**config.mk**
```make
export PLATFORM = asap7
export DESIGN_NAME = clz_denormalize
export DESIGN_NICKNAME = d
export VERILOG_FILES = /design/src/rtl/clz_denormalize.sv
export SDC_FILE = /design/constraint.sdc
export NUM_CORES = 1
export LEC_CHECK = 0
export BUFFER_PORTS_ARGS = -buffer_cell BUFx2_ASAP7_75t_R
export CORE_ASPECT_RATIO = 2
export CORE_MARGIN = 0.75
export CORE_UTILIZATION = 40
export CORNER = TC
export CTS_BUF_LIST = BUFx8_ASAP7_75t_R
export CTS_CLUSTER_DIAMETER = 50
export DETAILED_ROUTE_END_ITERATION = 12
export PLACE_DENSITY = 0.6
export SYNTH_ARGS = -nofsm -noshare
export SYNTH_HDL_FRONTEND = slang
export SYNTH_SLANG_ARGS = --single-unit
```
**constraint.sdc**
```tcl
# times in ps, capacitances in fF
create_clock -name clk -period 730 [get_ports clk]
set_input_delay 36.5 -clock clk [delete_from_list [all_inputs] [get_ports clk]]
set_output_delay 36.5 -clock clk [all_outputs]
set_load 2 [all_outputs]
```
**src/rtl/clz_denormalize.sv**
```systemverilog
// Iterative denormalizer: restores a left-justified word from its leading-zero
// count by applying one right-shift barrel stage per cycle, MSB stage first.
module clz_denormalize #(
    parameter int W_IN  = 8,
    parameter int W_OUT = $clog2(W_IN)
) (
    input  logic             clk,
    input  logic             rst,
    input  logic             in_valid,
    output logic             in_ready,
    input  logic [W_IN-1:0]  in_data,
    input  logic [W_OUT-1:0] in_count,
    input  logic             in_zero,
    output logic             out_valid,
    input  logic             out_ready,
    output logic [W_IN-1:0]  out_data,
    output logic             busy
);

    // Both ports use valid/ready: a transfer happens on a rising edge where
    // valid and ready are both high; the sender holds its payload until then.

    typedef enum logic [1:0] {
        IDLE  = 2'd0,
        SHIFT = 2'd1,
        DONE  = 2'd2
    } state_t;

    localparam logic [W_OUT-1:0] K_LAST = W_OUT'(W_OUT - 1);

    state_t           state_q, state_d;
    logic [W_IN-1:0]  shift_q, shift_d;
    logic [W_OUT-1:0] count_q, count_d;
    logic [W_OUT-1:0] k_q, k_d;

    assign in_ready  = (state_q == IDLE) && !rst;
    assign out_valid = (state_q == DONE);
    assign busy      = (state_q != IDLE);
    assign out_data  = shift_q;

    always_comb begin
        state_d = state_q;
        shift_d = shift_q;
        count_d = count_q;
        k_d     = k_q;
        case (state_q)
            IDLE: begin
                if (in_valid && in_ready) begin
                    count_d = in_count;
                    // A zero word needs no shifting; its count is ambiguous anyway.
                    if (in_zero) begin
                        shift_d = '0;
                        state_d = DONE;
                    end else begin
                        shift_d = in_data;
                        k_d     = K_LAST;
                        state_d = SHIFT;
                    end
                end
            end
            SHIFT: begin
                for (int i = 0; i < W_OUT; i++) begin
                    if (k_q == W_OUT'(i) && count_q[i]) begin
                        shift_d = shift_q >> (1 << i);
                    end
                end
                if (k_q == '0) begin
                    state_d = DONE;
                end else begin
                    k_d = k_q - W_OUT'(1);
                end
            end
            DONE: begin
                if (out_ready) begin
                    state_d = IDLE;
                end
            end
            default: begin
                state_d = IDLE;
            end
        endcase
    end

    always_ff @(posedge clk) begin
        if (rst) begin
            state_q <= IDLE;
            shift_q <= '0;
            count_q <= '0;
            k_q     <= '0;
        end else begin
            state_q <= state_d;
            shift_q <= shift_d;
            count_q <= count_d;
            k_q     <= k_d;
        end
    end

endmodule

```
==> results.md, run 1 <==
- Outcome: completed
- Io pins: 27
- Vias in the first global route: 1242
- Minimum clock period: 287 ps
- Overall die area: 62.0 um^2
- Crit. End Element: flip-flop
- Starting DRT DRC Count: 8
- Area fraction in compound gates after synthesis: 0.325
- Vias per cell: ~5.7
- Synth Warn #: 1
- Post-DP HPWL: 270 um
- Die Y: 10.4 um
- Clock Pin Slew Worst Setup and Hold Paths: 13 ps
- CTS root buf: BUFx8
- CP max stage cell: DFFHQNx1
- TritonCTS Sinks: 16
- Max Cap Violations: 0
- Port Buf Inserts: 26
- Vias: 1231
- Critical path's largest stage delay: about 87 ps
- TritonCTS clock tree: built
- Slew Limit Headroom: 0.697
- Crit start category: flip-flop
- Drt total wl: 333 um
- Pwr per Cell Area: 3840 nW/um^2
- Fillers: 245
- Largest family of logic cells by synthesized area: compound AO/OA/AOI/OAI gates
- Area of placed instances: 18.9 um^2
- Die width: 5.96 um
- Setup Fix Bufs, Post-CTS: 0
- Design area: just under 20 um^2
- Nets@finish: 169
- Fraction of the yosys area taken by sequential cells: 0.294
- Area growth, synth to finish: 22.6%
- Fin util: 0.509
- Final estimated routing congestion in global placement: 0.480
- CP cell instances: AND2x4, AO211x2, OR3x2, OA211x2, AOI221x1
- Mean Syn Cell Area: between 0.1 and 0.15 um^2
- Syn nets: 145
- Core Rows: 32
- Simple-gate share of the synthesized area: 0.267
- Share of cells above drive strength 1: 0.397
- Resized Gates After CTS: 0
- Post-CTS Hold Fix Bufs: 0
- Starting density of the core: 0.415
- Worst-margin pin slew: 96.8 ps
- Worst Clk Skew: ~1.5 ps
- Placeable Area: 38.3 um^2
- Setup-failing EPs final: 0
- Lkg Pwr: roughly 15 nW
- Clock Latency Late Sink: 44 ps
- FMAX: approximately 3500 MHz
- Final-report hold violation count: 0
- Largest net degree at the start of global routing: 14
- CP required: 759 ps
- Max FO, Critical Path: 12
- CP Class: reg -> reg
- Final cycle utilization of the critical path: 0.392
- Worst hold path type: in -> reg
- Final ANT Viol Nets: 0
- Wire per inst: between 1.5 and 2 um
- Adder-cell share of the synthesized area: 0
- Total grt overflow: 0
- RSZ-0062 raised after global routing: no
- Arrival time at the worst endpoint: roughly 320 ps
- Synth Register Bits: 16
- Netlist Area Pre-Place: 15.9 um^2
- Ant. Diodes: 0
- Sum Neg Setup Slack: 0 ps
- Xor-xnor portion of the synthesized cell area: 0
- Post-Syn Instances: 129
- Max Root-Sink Buffers: 2
- Drt first pass iters: 3
- DRC errors left: 0
- Worst VDD drop: 1.34 mV
- TritonCTS Buffers: 3
- Slew Limit Fails: 0
- Tot GR Track Use: 0.0685
- H-tree level count: 1
- First-pass GRT wire length: approximately 530 um
- Distinct cell type count after synthesis: 30
## metrics by stage
| step | hold WS, ps | std cells | setup slack [ps] | power (mW) |
|---|---|---|---|---|
| 4_1_cts | 22.8 | 215 | 445 | 0.0752 |
| 5_1_grt | 24.4 | 215 | 437 | 0.0772 |
| 6_report | 23.0 | 215 | 443 | 0.0747 |
| 3_3_place_gp | 58.7 | 212 | 447 | 0.0530 |
| 2_1_floorplan | 34.6 | 129 | 481 | 0.0488 |
| 3_5_place_dp | 58.3 | 212 | 446 | 0.0533 |
## metal layers
metal / wire length, um / global-route usage / part of all wire / vias to the layer above
M1: - / - / - / 511
M2: 99 / 0.112 / 0.30 / 654
M3: 197 / 0.166 / 0.59 / 51
M4: 22 / 0.0182 / 0.066 / 15
M5: 13 / 0.0293 / 0.039 / 0
M6: 0 / 0 / 0 / 0
M7: 0 / 0 / 0 / -
## critical path, delay by kind of cell (launching register included)
family	cells	cell delay (ps)
AOI/OAI and AO/OA	3	94
and+or+nand+nor	2	89
DFF	1	87
## state kept, by name (all words and copies together) (netlist names)
| register | cells |
|---|---|
| state_q | 2 |
| count_q | 3 |
| k_q | 3 |
| out_data | 8 |
## layout make-up
class / count / area (um^2) / area share
clock buffers: 3 / 0.525 / 0.0270
multi-input cells: 81 / 9.40 / 0.483
well taps: 64 / 1.87 / 0.0959
inverters: 25 / 1.11 / 0.0569
flip-flops and latches: 16 / 4.67 / 0.240
repair buffers: 26 / 1.90 / 0.0974
## power breakdown
group	internal (mW)	switching (mW)	leakage, nW
logic	0.00941	0.00991	10.6
clock network	0.0140	0.00829	0.716
registers	0.0296	0.00355	3.59
total	0.0530	0.0218	14.9
## worst paths after layout
check                                               from  slack [ps]                       end  depth (start not counted)
worst max register to register       k_q[2]$_SDFFE_PP0P_         443  out_data[2]$_SDFFE_PP0P_                          5
worst max-delay path                 k_q[2]$_SDFFE_PP0P_         443  out_data[2]$_SDFFE_PP0P_                          5
worst min-delay path                             in_zero          23  out_data[7]$_SDFFE_PP0P_                          3
worst min register to register  out_data[0]$_SDFFE_PP0P_          59  out_data[0]$_SDFFE_PP0P_                          1
## cell families (layout without fill, tap and decap cells)
kind of cell	Yosys count	count (layout)
flops	16	16
compound gates	38	38
simple gates	43	43
buf+inv	32	54
## placed cells by master, fill, tap and decap left out, drive strengths merged, types with 5 or more instances in the layout
| cell | synthesis | final |
|---|---|---|
| BUF | 7 | 29 |
| INV | 25 | 25 |
| DFFHQN | 16 | 16 |
| AO21 | 9 | 9 |
| NAND2 | 9 | 9 |
| OA211 | 8 | 8 |
| AND5 | 6 | 6 |
| AND2 | 6 | 6 |
| AND4 | 5 | 5 |
## cells in the mapped netlist
| master | count | area share |
|---|---|---|
| INVx2 | 1 | 0.0037 |
| AND4x2 | 1 | 0.0073 |
| BUFx6f | 1 | 0.0092 |
| OA33x2 | 1 | 0.0092 |
| AO21x1 | 9 | 0.050 |
| AND3x1 | 3 | 0.017 |
| BUFx4f | 2 | 0.015 |
| AOI21x1 | 4 | 0.029 |
| OR2x2 | 3 | 0.017 |
| OR5x1 | 1 | 0.0073 |
| NOR2x1 | 3 | 0.017 |
| AND5x1 | 6 | 0.044 |
| AOI211x1 | 3 | 0.033 |
| AO211x2 | 3 | 0.044 |
| OA211x2 | 8 | 0.059 |
| INVx1 | 24 | 0.066 |
| BUFx2 | 2 | 0.0092 |
| BUFx3 | 2 | 0.011 |
| AND4x1 | 4 | 0.026 |
| OR3x1 | 2 | 0.011 |
| NAND2x1 | 8 | 0.044 |
| DFFHQNx1 | 16 | 0.29 |
| AND2x2 | 5 | 0.028 |
| OA21x2 | 2 | 0.013 |
| OR3x2 | 1 | 0.0064 |
| OA22x2 | 4 | 0.037 |
| OR4x1 | 4 | 0.026 |
| AOI221x1 | 4 | 0.051 |
| NAND2x2 | 1 | 0.0092 |
| AND2x4 | 1 | 0.0092 |
(Power assumes the default switching activity.)
==> inputs of run 2 (changes only) <==
--- a/config.mk
+++ b/config.mk
@@ -13,7 +13,7 @@
 export CTS_BUF_LIST = BUFx8_ASAP7_75t_R
 export CTS_CLUSTER_DIAMETER = 50
 export DETAILED_ROUTE_END_ITERATION = 12
-export PLACE_DENSITY = 0.6
+export PLACE_DENSITY = 0.62
 export SYNTH_ARGS = -nofsm -noshare
 export SYNTH_HDL_FRONTEND = slang
 export SYNTH_SLANG_ARGS = --single-unit
==> constraint.sdc (replaced) <==
# times in ps, capacitances in fF
create_clock -name clk -period 230 [get_ports clk]
set_input_delay 11.5 -clock clk [delete_from_list [all_inputs] [get_ports clk]]
set_output_delay 11.5 -clock clk [all_outputs]
set_load 2 [all_outputs]
==> run 2 against run 1 <==
The flow now finishes with violations (setup timing). Hold slack worse by 22 ps. Maximum frequency is 17% higher. First-iteration DRC count grew to 5.9 times the previous value. Critical endpoint is now out_data[5]$_SDFFE_PP0P_. Largest power group unchanged. Highest routed layer unchanged.
==> results.md, run 2 (synthesis results as in run 1) <==
- Slew Limit Headroom: 0.833 (+0.136)
- Failing checks: setup timing
- DP Cell Count: 234 (+10%)
- Final estimated routing congestion in global placement: 0.516 (+7.7%)
- Design area: 22.4 um^2 (+15%)
- CP Class: reg -> reg
- Slew Limit Fails: 0 (unchanged)
- Placeable Area: 38.3 um^2 (unchanged)
- Hold Slack: 1.27 ps (-21.7 ps)
- Largest net degree at the start of global routing: 13 (-1)
- Final ANT Viol Nets: 0 (unchanged)
- Starting density of the core: 0.415 (unchanged)
- Nets@finish: 201 (+19%)
- Clock Latency Late Sink: 44 ps (about the same)
- CP required: 259 ps (-499 ps)
- CTS root buf: BUFx8
- Share of cells above drive strength 1: 0.505 (+0.108)
- Vias in the first global route: 1426 (+15%)
- Crit. End Element: flip-flop
- Max Root-Sink Buffers: 2 (unchanged)
- Total grt overflow: 0 (unchanged)
- Most frequent cells in the layout: BUFx2, BUFx3, INVx1, DFFHQNx1, AO21x1
- Starting DRT DRC Count: 47 (+39)
- Vias: 1380 (+12%)
- Lkg Pwr: 20.3 nW (+36%)
- Area of placed instances: 20.9 um^2 (+10%)
- Outcome: finished, violations left
- Tot GR Track Use: 0.0795 (+0.0110)
- Drt first pass iters: 2 (-1)
- Wire per inst: 1.52 um (-2.1%)
- Worst-margin pin slew: 53.4 ps (-43.5 ps)
- Crit start category: flip-flop
- Overall die area: 62.0 um^2 (unchanged)
- RSZ-0062 raised after global routing: yes
- Core Rows: 32 (unchanged)
- CP cell instances: BUFx3, AND4x1, OR3x2, OA211x2, AOI221x1
- H-tree level count: 1 (unchanged)
- Drt total wl: 376 um (+13%)
- Max reg flops: 8 (unchanged)
- Final-report hold violation count: 0 (unchanged)
- Pwr per Cell Area: 12000 nW/um^2 (+210%)
- Die width: 5.96 um (unchanged)
- Setup-failing EPs final: 8 (+8)
- TritonCTS clock tree: built
- Max FO, Critical Path: 8 (-4)
- Post-DP HPWL: 303 um (+12%)
- Final WS setup: -14.8 ps (-458 ps)
- Commonest non-fill, non-tap cell in the layout: BUFx2
- DRC errors left: 0 (unchanged)
- Port Buf Inserts: 26 (unchanged)
- Minimum clock period: 245 ps (-41.7 ps)
- Delay-heaviest family, CP: simple AND/OR/NAND/NOR gates
- Critical path's largest stage delay: 66 ps (-21 ps)
- Max Cap Violations: 0 (unchanged)
- Sum Neg Setup Slack: -95.5 ps (-95.5 ps)
- First-pass GRT wire length: 610 um (+16%)
- Vias per cell: 5.56 (-2.8%)
- Crit path depth: 5 (unchanged)
- Final cycle utilization of the critical path: 1.06 (+0.672)
- Worst hold path type: in -> reg
- TritonCTS Sinks: 16 (unchanged)
- Final Instance Count excl. Fillers: 248 (+15%)
- FF-to-FF path depth: 5 (unchanged)
- Worst VDD drop: 4.64 mV (+240%)
- Area growth, synth to finish: 41.3%
- Fin util: 0.587 (+0.0777)
- FMAX: 4080 MHz (+17%)
- Arrival time at the worst endpoint: 274 ps (-41 ps)
- Clock Pin Slew Worst Setup and Hold Paths: 14 ps (about the same)
- Worst Clk Skew: 1.26 ps (-0.241 ps)
- CP Buf/Inv Count: 1 (+1)
- CP max stage cell: DFFHQNx1
- Ant. Diodes: 0 (unchanged)
- Die Y: 10.4 um (unchanged)
- Hold depth: 4 (+1)
- TritonCTS Buffers: 3 (unchanged)
- Io pins: 27 (unchanged)
==> run 2: cell types whose count changed in the layout (fill, tap and decap cells not counted) <==
cell    change
BUFx2       +4
BUFx3      +27
BUFx6f      +1
BUFx8       +1
==> run 2: worst reg2reg max path, stage delays in order, from the launching register on <==
cell and delay, ps:
DFFHQNx1 66, BUFx3 31, AND4x1 21, OR3x2 49, OA211x2 47, AOI221x1 16
==> run 2: cell type report <==
| type | count | area (um^2) |
|---|---|---|
| Multi-Input combinational cell | 81 | 9.40 |
| Sequential cell | 16 | 4.67 |
| Fill cell | 234 | 15.8 |
| Timing Repair Buffer | 58 | 4.69 |
| Inverter | 25 | 1.11 |
| Tap cell | 64 | 1.87 |
| Clock buffer | 4 | 0.700 |
==> run 2: path summary, 6_finish.rpt <==
kind,slack (ps),startpoint,end
worst max-delay path,-15,k_q[1]$_SDFFE_PP0P_,out_data[5]$_SDFFE_PP0P_
worst max register to register,-15,k_q[1]$_SDFFE_PP0P_,out_data[5]$_SDFFE_PP0P_
worst min register to register,59,out_data[0]$_SDFFE_PP0P_,out_data[0]$_SDFFE_PP0P_
worst min-delay path,1,in_data[7],out_data[7]$_SDFFE_PP0P_
==> run 2: power breakdown <==
part / internal (mW) / switching [mW]
logic: 0.0417 / 0.0400
registers: 0.0938 / 0.00652
clock network: 0.0588 / 0.0291
total: 0.194 / 0.0756
==> run 2: layer usage <==
metal,routed length (um),track usage
M7,0,0
M6,0,0
M5,13,0.0341
M4,24,0.0182
M3,231,0.202
M2,106,0.121
==> run 2: what timing repair did <==
| item | 4_1_cts | 5_1_grt |
|---|---|---|
| hold buffers | 4 | 0 |
| endpoints found under the setup margin | 7 | 9 |
| setup buffers | 5 | 1 |
| pin swaps | 6 | 4 |
| endpoints found under the hold margin | 4 | 0 |
| resized for setup | 1 | 0 |
==> run 2: through the flow <==
stage          power, mW  setup WS (ps)
6_report           0.270          -14.8
5_1_grt            0.278          -21.1
4_1_cts            0.271          -13.4
3_5_place_dp       0.181          -20.7
3_3_place_gp       0.180          -20.3
2_1_floorplan      0.155          -18.7
